===== config.mk =====
export PLATFORM = ihp-sg13g2
export DESIGN_NAME = mult_sequencer
export DESIGN_NICKNAME = d
export VERILOG_FILES = /design/src/rtl/mult_pkg.sv /design/src/rtl/mult_shift_add_dp.sv /design/src/rtl/mult_sequencer.sv
export SDC_FILE = /design/constraint.sdc
export NUM_CORES = 1
export LEC_CHECK = 0
export ABC_CLOCK_PERIOD_IN_PS = 3000
export BUFFER_PORTS_ARGS = -buffer_cell sg13g2_buf_2
export CAP_MARGIN = 20
export CORE_ASPECT_RATIO = 0.9
export CORE_MARGIN = 24
export CORE_UTILIZATION = 30
export CTS_BUF_LIST = sg13g2_buf_8
export DETAILED_ROUTE_END_ITERATION = 8
export RECOVER_POWER = 100
export SYNTH_ARGS = -nofsm -noshare
export SYNTH_HDL_FRONTEND = slang
export SYNTH_HIERARCHICAL = 1
export SYNTH_SLANG_ARGS = --single-unit

===== constraint.sdc =====
create_clock -name clk -period 3 [get_ports clk]
set_input_delay 0.6 -clock clk [delete_from_list [all_inputs] [get_ports clk]]
set_output_delay 0.6 -clock clk [all_outputs]
set_load 0.01 [all_outputs]

===== src/rtl/mult_pkg.sv =====
// Shared types and constants for the signed-magnitude multiplier sequencer.
package mult_pkg;

    localparam int MULT_WIDTH = 8;

    typedef enum logic [1:0] {
        IDLE = 2'd0,
        RUN  = 2'd1,
        DONE = 2'd2
    } mult_state_t;

    // Width of an iteration counter that must be able to hold the value w.
    function automatic int cnt_width(input int w);
        return $clog2(w + 1);
    endfunction

endpackage


===== src/rtl/mult_shift_add_dp.sv =====
// Radix-2 shift-add datapath: multiplicand, multiplier, accumulator and iteration count.
// Optional macro EARLY_TERM_EN adds a done condition on an exhausted multiplier.
module mult_shift_add_dp
    import mult_pkg::*;
#(
    parameter int WIDTH = MULT_WIDTH
) (
    input  logic                 clk,
    input  logic                 rst,
    input  logic                 load,
    input  logic                 step,
    input  logic [WIDTH-1:0]     numero1,
    input  logic [WIDTH-1:0]     numero2,
    output logic [2*WIDTH-1:0]   acc_next,
    output logic                 done
);

    localparam int CW = cnt_width(WIDTH);

    logic [2*WIDTH-1:0] mcand_r;
    logic [WIDTH-1:0]   mplier_r;
    logic [2*WIDTH-1:0] acc_r;
    logic [CW-1:0]      cnt_r;
    logic [WIDTH-1:0]   mplier_next_s;
    logic               last_s;

    // Accumulator value after this cycle's conditional add, and the final-iteration flag.
    always_comb begin
        acc_next      = acc_r + (mplier_r[0] ? mcand_r : {(2*WIDTH){1'b0}});
        mplier_next_s = mplier_r >> 1;
        last_s        = (cnt_r == CW'(WIDTH - 1));
`ifdef EARLY_TERM_EN
        done          = last_s | (mplier_next_s == {WIDTH{1'b0}});
`else
        done          = last_s;
`endif
    end

    // Operand load and one add-shift iteration per step.
    always_ff @(posedge clk or negedge rst) begin
        if (!rst) begin
            mcand_r  <= {(2*WIDTH){1'b0}};
            mplier_r <= {WIDTH{1'b0}};
            acc_r    <= {(2*WIDTH){1'b0}};
            cnt_r    <= {CW{1'b0}};
        end else if (load) begin
            mcand_r  <= {{WIDTH{1'b0}}, numero1};
            mplier_r <= numero2;
            acc_r    <= {(2*WIDTH){1'b0}};
            cnt_r    <= {CW{1'b0}};
        end else if (step) begin
            mcand_r  <= mcand_r << 1;
            mplier_r <= mplier_next_s;
            acc_r    <= acc_next;
            cnt_r    <= cnt_r + CW'(1);
        end else begin
            mcand_r  <= mcand_r;
            mplier_r <= mplier_r;
            acc_r    <= acc_r;
            cnt_r    <= cnt_r;
        end
    end

endmodule


===== src/rtl/mult_sequencer.sv =====
// Sequencer for the signed-magnitude multiplier: handshake FSM, sign tracking and held result.
// Optional macro EARLY_TERM_EN: stop iterating once the multiplier is exhausted.
module mult_sequencer
    import mult_pkg::*;
#(
    parameter int WIDTH = MULT_WIDTH
) (
    input  logic                 clk,
    input  logic                 rst,
    input  logic                 in_valid,
    output logic                 in_ready,
    input  logic [WIDTH-1:0]     numero1,
    input  logic [WIDTH-1:0]     numero2,
    input  logic                 signo1,
    input  logic                 signo2,
    output logic [2*WIDTH-1:0]   producto,
    output logic                 signo_p,
    output logic                 result_valid,
    input  logic                 result_ack,
    output logic                 busy
);

    mult_state_t        state_r;
    mult_state_t        next_state_s;
    logic               load_s;
    logic               step_s;
    logic               finish_s;
    logic               zero_done_s;
    logic               clear_s;
    logic               zero_op_s;
    logic               sgn_r;
    logic [2*WIDTH-1:0] acc_next_s;
    logic               dp_done_s;
    logic [2*WIDTH-1:0] producto_r;
    logic               signo_p_r;
    logic               result_valid_r;

    mult_shift_add_dp #(.WIDTH(WIDTH)) u_dp (
        .clk      (clk),
        .rst      (rst),
        .load     (load_s),
        .step     (step_s),
        .numero1  (numero1),
        .numero2  (numero2),
        .acc_next (acc_next_s),
        .done     (dp_done_s)
    );

    assign in_ready     = (state_r != RUN);
    assign busy         = (state_r == RUN);
    assign producto     = producto_r;
    assign signo_p      = signo_p_r;
    assign result_valid = result_valid_r;

    // Next-state and datapath strobes; a new handshake in DONE doubles as the ack.
    always_comb begin
        next_state_s = state_r;
        load_s       = 1'b0;
        step_s       = 1'b0;
        finish_s     = 1'b0;
        zero_done_s  = 1'b0;
        clear_s      = 1'b0;
`ifdef EARLY_TERM_EN
        zero_op_s    = (numero2 == {WIDTH{1'b0}});
`else
        zero_op_s    = 1'b0;
`endif
        case (state_r)
            IDLE, DONE: begin
                if (in_valid) begin
                    load_s = 1'b1;
                    if (zero_op_s) begin
                        zero_done_s  = 1'b1;
                        next_state_s = DONE;
                    end else begin
                        next_state_s = RUN;
                    end
                end else if ((state_r == DONE) && result_ack) begin
                    clear_s      = 1'b1;
                    next_state_s = IDLE;
                end else begin
                    next_state_s = state_r;
                end
            end
            RUN: begin
                step_s = 1'b1;
                if (dp_done_s) begin
                    finish_s     = 1'b1;
                    next_state_s = DONE;
                end else begin
                    next_state_s = RUN;
                end
            end
            default: begin
                next_state_s = IDLE;
            end
        endcase
    end

    // State register.
    always_ff @(posedge clk or negedge rst) begin
        if (!rst) begin
            state_r <= IDLE;
        end else begin
            state_r <= next_state_s;
        end
    end

    // Product sign latch and result registers; a zero product never carries a negative sign.
    always_ff @(posedge clk or negedge rst) begin
        if (!rst) begin
            sgn_r          <= 1'b0;
            producto_r     <= {(2*WIDTH){1'b0}};
            signo_p_r      <= 1'b0;
            result_valid_r <= 1'b0;
        end else begin
            if (load_s) begin
                sgn_r <= signo1 ^ signo2;
            end else begin
                sgn_r <= sgn_r;
            end
            if (finish_s) begin
                producto_r     <= acc_next_s;
                signo_p_r      <= sgn_r & (|acc_next_s);
                result_valid_r <= 1'b1;
            end else if (zero_done_s) begin
                producto_r     <= {(2*WIDTH){1'b0}};
                signo_p_r      <= 1'b0;
                result_valid_r <= 1'b1;
            end else if (load_s || clear_s) begin
                result_valid_r <= 1'b0;
            end else begin
                result_valid_r <= result_valid_r;
            end
        end
    end

endmodule


==> flow_summary.yaml, run 1 <==
synthesis:
  synthMuxAreaShare_pct: 5.70
  ys_seq_area_share_pct: 45.4
  synthDominantCellAreaShare_pct: 45.4
  synthesis.area_um2: 7010
  synth_nets: 475
  syn_avg_cell_area_um2: 15.5
  synth-compound-area-share_pct: 12.3
  synth_top_cells_by_area: "dfrbpq_1, xnor2_1, nand2_1"
  synthCells: 453
  yosys_warnings: 4
  synth_xor_area_share_pct: 8.49
  synth.distinct_cells: 29
  synthSimpleGateAreaFrac_pct: 23.8
  synth_seq_cells: 65
  yosys.area.top_type: "dfrbpq_1"
  synth_comb_area_leader: "simple AND/OR/NAND/NOR gates"
timing:
  hold_viol: 0
  fin_ws_ns: 0.611
  fin_crit_sh_pct: 79.6
  drv_slew: 0
  setup_viol: 0
  drv_fanout: 1
  tns_ns: 0
  slew-limit-headroom_pct: 86.1
  fin_crit_ns: 2.39
  rsz0062_at_grt: "false"
  skew_ns: 0.00543
  worst_pin_slew_ns: 0.348
  fmaxAchievable_ghz: 0.419
worst_hold_path:
  hold_path_class: "flop to flop"
  worstHoldStart: "sgn_r"
setup_path:
  required_ns: 3.11
  startpoint_type: "flop"
  critPathCaptureType: "flop"
  path_class: "flop to flop"
  worst-endpoint-arrival_ns: 2.49
  crit_path_max_fanout: 7
  critPathLaunch: "u_dp/mcand_r[1]"
  rr_startpoint: "u_dp/mcand_r[1]"
cts:
  clockBufferDepth: 2
  ctsResizeCount: 0
  cts_setup_buffers: 0
  tritoncts: "built"
  clk_latency_ns: 0.23
  htreeDepth: 4
  clkTransAtPathRegs_ns: 0.03
  clockRootBuffer: "buf_8"
  cts_buffers: 17
  postCtsHoldBufs: 0
  cts_num_sinks: 65
global_route:
  grt_pass1_vias: 3460
  grt_max_degree: 17
  grt_pass1_wl_um: 21600
  overflow: 0
  gr-usage-all-layers_pct: 4.54
  antenna_found_initial: 0
die:
  io_pins: 42
  n_tap_cell: 0
  die_w_um: 209
  start_util_pct: 31.2
  die_area_um2: 40400
  fp-row-count: 37
  coreArea_um2: 22500
  die_h_um: 193
layout:
  drive_above_1_share_pct: 6.57
  areaGrowthSynthToFinish_pct: 13.1
  num-nets-final: 557
  nFillCells: 1488
  multi_input_area_um2: 3520
  num_antenna_cells: 0
  area.sequential_um2: 3180
route:
  drt-metal2-wl_um: 6140
  routed_via_density: 6.07
  firstDrtPassIters: 4
  routed_wl_um: 13200
  wl_metal3_um: 6890
  wl_per_cell_um: 24.1
  via_count: 3325
  wl_metal4_um: 152
  drc_errors: 0
  ant_nets: 0
  top_layer: "Metal4"
  drt_iter0_markers: 116
outcome:
  status: "finished with violations"
  violations: "fanout limit"
power:
  leakage_nw: 939
  vdd_drop_max_v: 0.00524
  p_per_area_nw_per_um2: 460
placement:
  io_buffers: 41
  place_congestion: 0.509
  post-place-ws_ns: 0.726
  dpl.hpwl_um: 10400
job:
  maxCapViolations: 0
metrics by stage:
stage	area (um^2)	hold WS, ns	utilization, %	total power, W	instances
final	7930	0.283	35.2	0.00365	548
after global routing	7930	0.308	35.2	0.00389	548
after floorplan	7010	0.263	-	0.00263	453
after global placement	7500	0.276	33.3	0.00295	516
after detailed placement	7500	0.278	33.3	0.00299	516
after CTS	7980	0.287	35.5	0.00370	548
worst paths after layout:
path,slack [ns],endpoint,depth (start not counted)
max,0.61,signo_p,12
min,0.28,sgn_r,2
max reg2reg,0.61,signo_p,12
min reg2reg,0.28,sgn_r,2
max in group asynchronous,1.64,producto[14],4
min in group asynchronous,0.64,u_dp/mcand_r[12],1
layer usage:
| metal | track usage (%) | vias up |
|---|---|---|
| Metal1 | - | 1764 |
| Metal2 | 9.82 | 1529 |
| Metal3 | 8.48 | 32 |
| Metal4 | 0 | 0 |
| Metal5 | 0 | - |
power by group:
part / internal, W / total (W) / switching, W
sequential: 0.00164 / 0.00185 / 0.000214
combinational: 0.000495 / 0.00110 / 0.000608
clock: 0.000427 / 0.000696 / 0.000268
total: 0.00256 / 0.00365 / 0.00109
worst max-delay path, cell delays in order (launching register included):
cell,delay (ns)
dfrbpq_1,0.21
or2_1,0.13
a221oi_1,0.20
o21ai_1,0.23
and2_1,0.16
a221oi_1,0.30
nor4_1,0.11
nor4_1,0.27
xnor2_1,0.14
xnor2_1,0.13
nor4_1,0.14
and4_1,0.19
o21ai_1,0.06
layout by cell type, fill, tap and decap left out:
cell type	n
dfrbpq_1	65
nor3_1	7
o21ai_1	39
or3_1	2
nor2b_1	21
a22oi_1	1
a21oi_1	40
nor4_1	8
buf_1	69
and4_1	3
buf_8	17
mux2_1	22
nand2b_1	15
and2_1	13
inv_1	28
xnor2_1	29
nand4_1	4
nand3_1	13
or2_1	5
nand3b_1	2
buf_2	19
nand2_1	57
nor2_1	46
a221oi_1	6
and3_1	1
a21o_1	4
xor2_1	12
state kept, by name (all words and copies together), names as in the netlist:
signal         flops
u_dp/mcand_r      16
u_dp/cnt_r         4
producto          16
sgn_r              1
u_dp/acc_r        16
signo_p            1
state_r            2
result_valid       1
u_dp/mplier_r      8
logic make-up after synthesis:
logic type	Yosys count
buf+inv	38
flops	65
mux	22
compound gates	90
xor+xnor	41
simple gates	197
cells in the mapped netlist:
cell type and instances:
a21o_1 4, a21oi_1 40, a221oi_1 6, a22oi_1 1
and2_1 13, and3_1 1, and4_1 3, buf_1 17
buf_2 4, buf_4 3, buf_8 1, dfrbpq_1 65
inv_1 13, mux2_1 22, nand2_1 57, nand2b_1 15
nand3_1 13, nand3b_1 2, nand4_1 4, nor2_1 46
nor2b_1 21, nor3_1 7, nor4_1 7, nor4_2 1
o21ai_1 39, or2_1 5, or3_1 2, xnor2_1 29
xor2_1 12
cell type report:
type | count | area share, %
repair buffers | 88 | 8.49
multi-input cells | 350 | 44.4
inverters | 13 | 0.893
clock buffers | 17 | 5.06
clock inverters | 15 | 1.03
flip-flops and latches | 65 | 40.2
Power figures use the tool's default switching activity.
==> run 2, diff against run 1 <==
--- a/config.mk
+++ b/config.mk
@@ -5,7 +5,8 @@
 export SDC_FILE = /design/constraint.sdc
 export NUM_CORES = 1
 export LEC_CHECK = 0
-export ABC_CLOCK_PERIOD_IN_PS = 3000
+export ABC_AREA = 1
+export ABC_CLOCK_PERIOD_IN_PS = 2500
 export BUFFER_PORTS_ARGS = -buffer_cell sg13g2_buf_2
 export CAP_MARGIN = 20
 export CORE_ASPECT_RATIO = 0.9
==> constraint.sdc (replaced) <==
create_clock -name clk -period 2.5 [get_ports clk]
set_input_delay 0.5 -clock clk [delete_from_list [all_inputs] [get_ports clk]]
set_output_delay 0.5 -clock clk [all_outputs]
set_load 0.01 [all_outputs]
==> flow_summary.yaml, run 2 <==
die:
  die_w_um: 198
  io_pins: 42
  coreArea_um2: 19900
  start_util_pct: 30.7
  die_h_um: 183
  fp-row-count: 35
  n_tap_cell: 0
  die_area_um2: 36400
timing:
  drv_slew: 0
  setup_viol: 0
  slew-limit-headroom_pct: 85.2
  fin_crit_ns: 2.27
  tns_ns: 0
  fin_crit_sh_pct: 90.8
  hold_viol: 0
  worst_pin_slew_ns: 0.371
  fmaxAchievable_ghz: 0.440
  drv_fanout: 1
  rsz0062_at_grt: "false"
  skew_ns: 0.00283
global_route:
  antenna_found_initial: 0
  gr-usage-all-layers_pct: 4.39
  grt_pass1_wl_um: 18000
  grt_max_degree: 17
  grt_pass1_vias: 2846
  overflow: 0
setup_path:
  startpoint_type: "flop"
  worst-endpoint-arrival_ns: 2.38
  reg2reg_to: "signo_p"
  rr_startpoint: "u_dp/mplier_r[0]"
  r2r_cells: 25
  crit_path_max_fanout: 6
  critPathCaptureType: "flop"
  reg2reg_slack_ns: 0.23
  required_ns: 2.61
  critPathLaunch: "u_dp/mplier_r[0]"
  path_class: "flop to flop"
synthesis:
  yosys.area.top_type: "dfrbpq_1"
  synth_nets: 410
  synthTopCellsByCount: "dfrbpq_1, nand2_1, inv_1, o21ai_1, nor2_1"
  yosys_warnings: 4
  synth_seq_cells: 65
  synthCells: 388
  ys_seq_area_share_pct: 52.2
  synthDominantCellAreaShare_pct: 52.2
  synthesis.area_um2: 6100
  synth_top_cells_by_area: "dfrbpq_1, nand2_1, o21ai_1"
  syn_avg_cell_area_um2: 15.7
  synth_most_common_cell: "dfrbpq_1"
  ys.flop_type: "dfrbpq_1"
  synth.distinct_cells: 23
cts:
  cts_num_sinks: 65
  clockBufferDepth: 2
  htreeDepth: 4
  postCtsHoldBufs: 0
  cts_setup_buffers: 0
  clk_latency_ns: 0.23
  ctsResizeCount: 0
  tritoncts: "built"
  clockRootBuffer: "buf_8"
  clkTransAtPathRegs_ns: 0.03
  cts_buffers: 17
placement:
  dpl.hpwl_um: 8860
  dpl.cell_count: 445
  io_buffers: 41
  place_congestion: 0.514
route:
  via_count: 2716
  drc_errors: 0
  drt_iter0_markers: 146
  routed_wl_um: 11400
  ant_nets: 0
  routed_via_density: 5.69
  firstDrtPassIters: 4
  wl_per_cell_um: 23.9
layout:
  utilization_pct: 34.9
  layout_common_cells: "inv_1, dfrbpq_1, nand2_1"
  layout_commonest_cell: "inv_1"
  drive_above_1_share_pct: 10.1
  num_antenna_cells: 0
  final_cells: 477
  num-nets-final: 486
  areaGrowthSynthToFinish_pct: 13.6
worst_hold_path:
  min_to: "u_dp/mcand_r[10]"
  hold_path_class: "flop to flop"
  whs_path_depth: 2
  worstHoldStart: "u_dp/mcand_r[9]"
outcome:
  status: "finished with violations"
  violations: "fanout limit"
power:
  p_per_area_nw_per_um2: 655
  power.total_w: 0.00454
  vdd_drop_max_v: 0.00735
  leakage_nw: 836
job:
  maxCapViolations: 0
run 2: changes by cell type in the layout (fill, tap and decap cells not counted), sizes merged, moves of 16 or more:
cell / previous run / this run
xnor2: 29 / 5
a21oi: 40 / 18
nand2: 57 / 73
inv: 28 / 74
buf: 105 / 88
run 2: layout make-up:
cell class	count	area, um^2
clock buffer	17	401
clock inverter	15	81.6
fill	1320	12900
inverter	59	327
multi-input combinational	250	2390
sequential	65	3180
timing repair buffer	71	553
run 2: cell families after synthesis:
| group | Yosys count | share of synthesized area, % |
|---|---|---|
| AND/OR/NAND/NOR | 152 | 20.3 |
| AO/OA/AOI/OAI | 67 | 10.8 |
| multiplexers | 16 | 4.76 |
| XOR/XNOR | 15 | 3.57 |
| flip-flops | 65 | 52.2 |
| buffers and inverters | 73 | 8.38 |
run 2: worst max-delay path, stage by stage (launching register included):
cell	delay (ns)
dfrbpq_1	0.21
buf_1	0.14
buf_1	0.15
buf_1	0.18
nand3_1	0.13
nor2b_1	0.13
nand2_2	0.04
nand2_1	0.10
nand2_2	0.05
nand3_1	0.10
nand3_1	0.07
nand2_2	0.07
nand2_2	0.04
nand2_1	0.07
nand2_1	0.06
nand2_2	0.06
nand2_1	0.04
nand2_1	0.07
nand3_1	0.06
nand2_2	0.07
nor2_1	0.07
nand2_1	0.05
nor2_1	0.07
nand2_1	0.06
nand2_1	0.04
nand2_1	0.05
run 2: worst max path at each step:
stage                         end  slack (ns)
after global routing      signo_p        0.02
after floorplan           signo_p        0.65
final                     signo_p        0.23
after CTS                 signo_p        0.29
after global placement    signo_p        0.45
after detailed placement  signo_p        0.31
run 2: stage by stage:
stage / cell area, um^2 / setup WS (ns) / hold WS (ns)
finish: 6930 / 0.229 / 0.293
global route: 6930 / 0.0243 / 0.315
global placement: 6510 / 0.451 / 0.281
floorplan: 6100 / 0.648 / 0.268
detailed placement: 6510 / 0.311 / 0.284
CTS: 6990 / 0.292 / 0.291
run 2: report_power, final:
group	internal (W)	switching, W
combinational	0.000561	0.000934
sequential	0.00206	0.000154
clock	0.000512	0.000319
total	0.00313	0.00141
run 2: per-layer routing:
metal   vias to the layer above  wire, um  GRT usage [%]
Metal4                        2       117              0
Metal3                       44      5400           7.62
Metal2                     1205      5900           10.2
Metal1                     1465         -              -
Metal5                        -         7              0
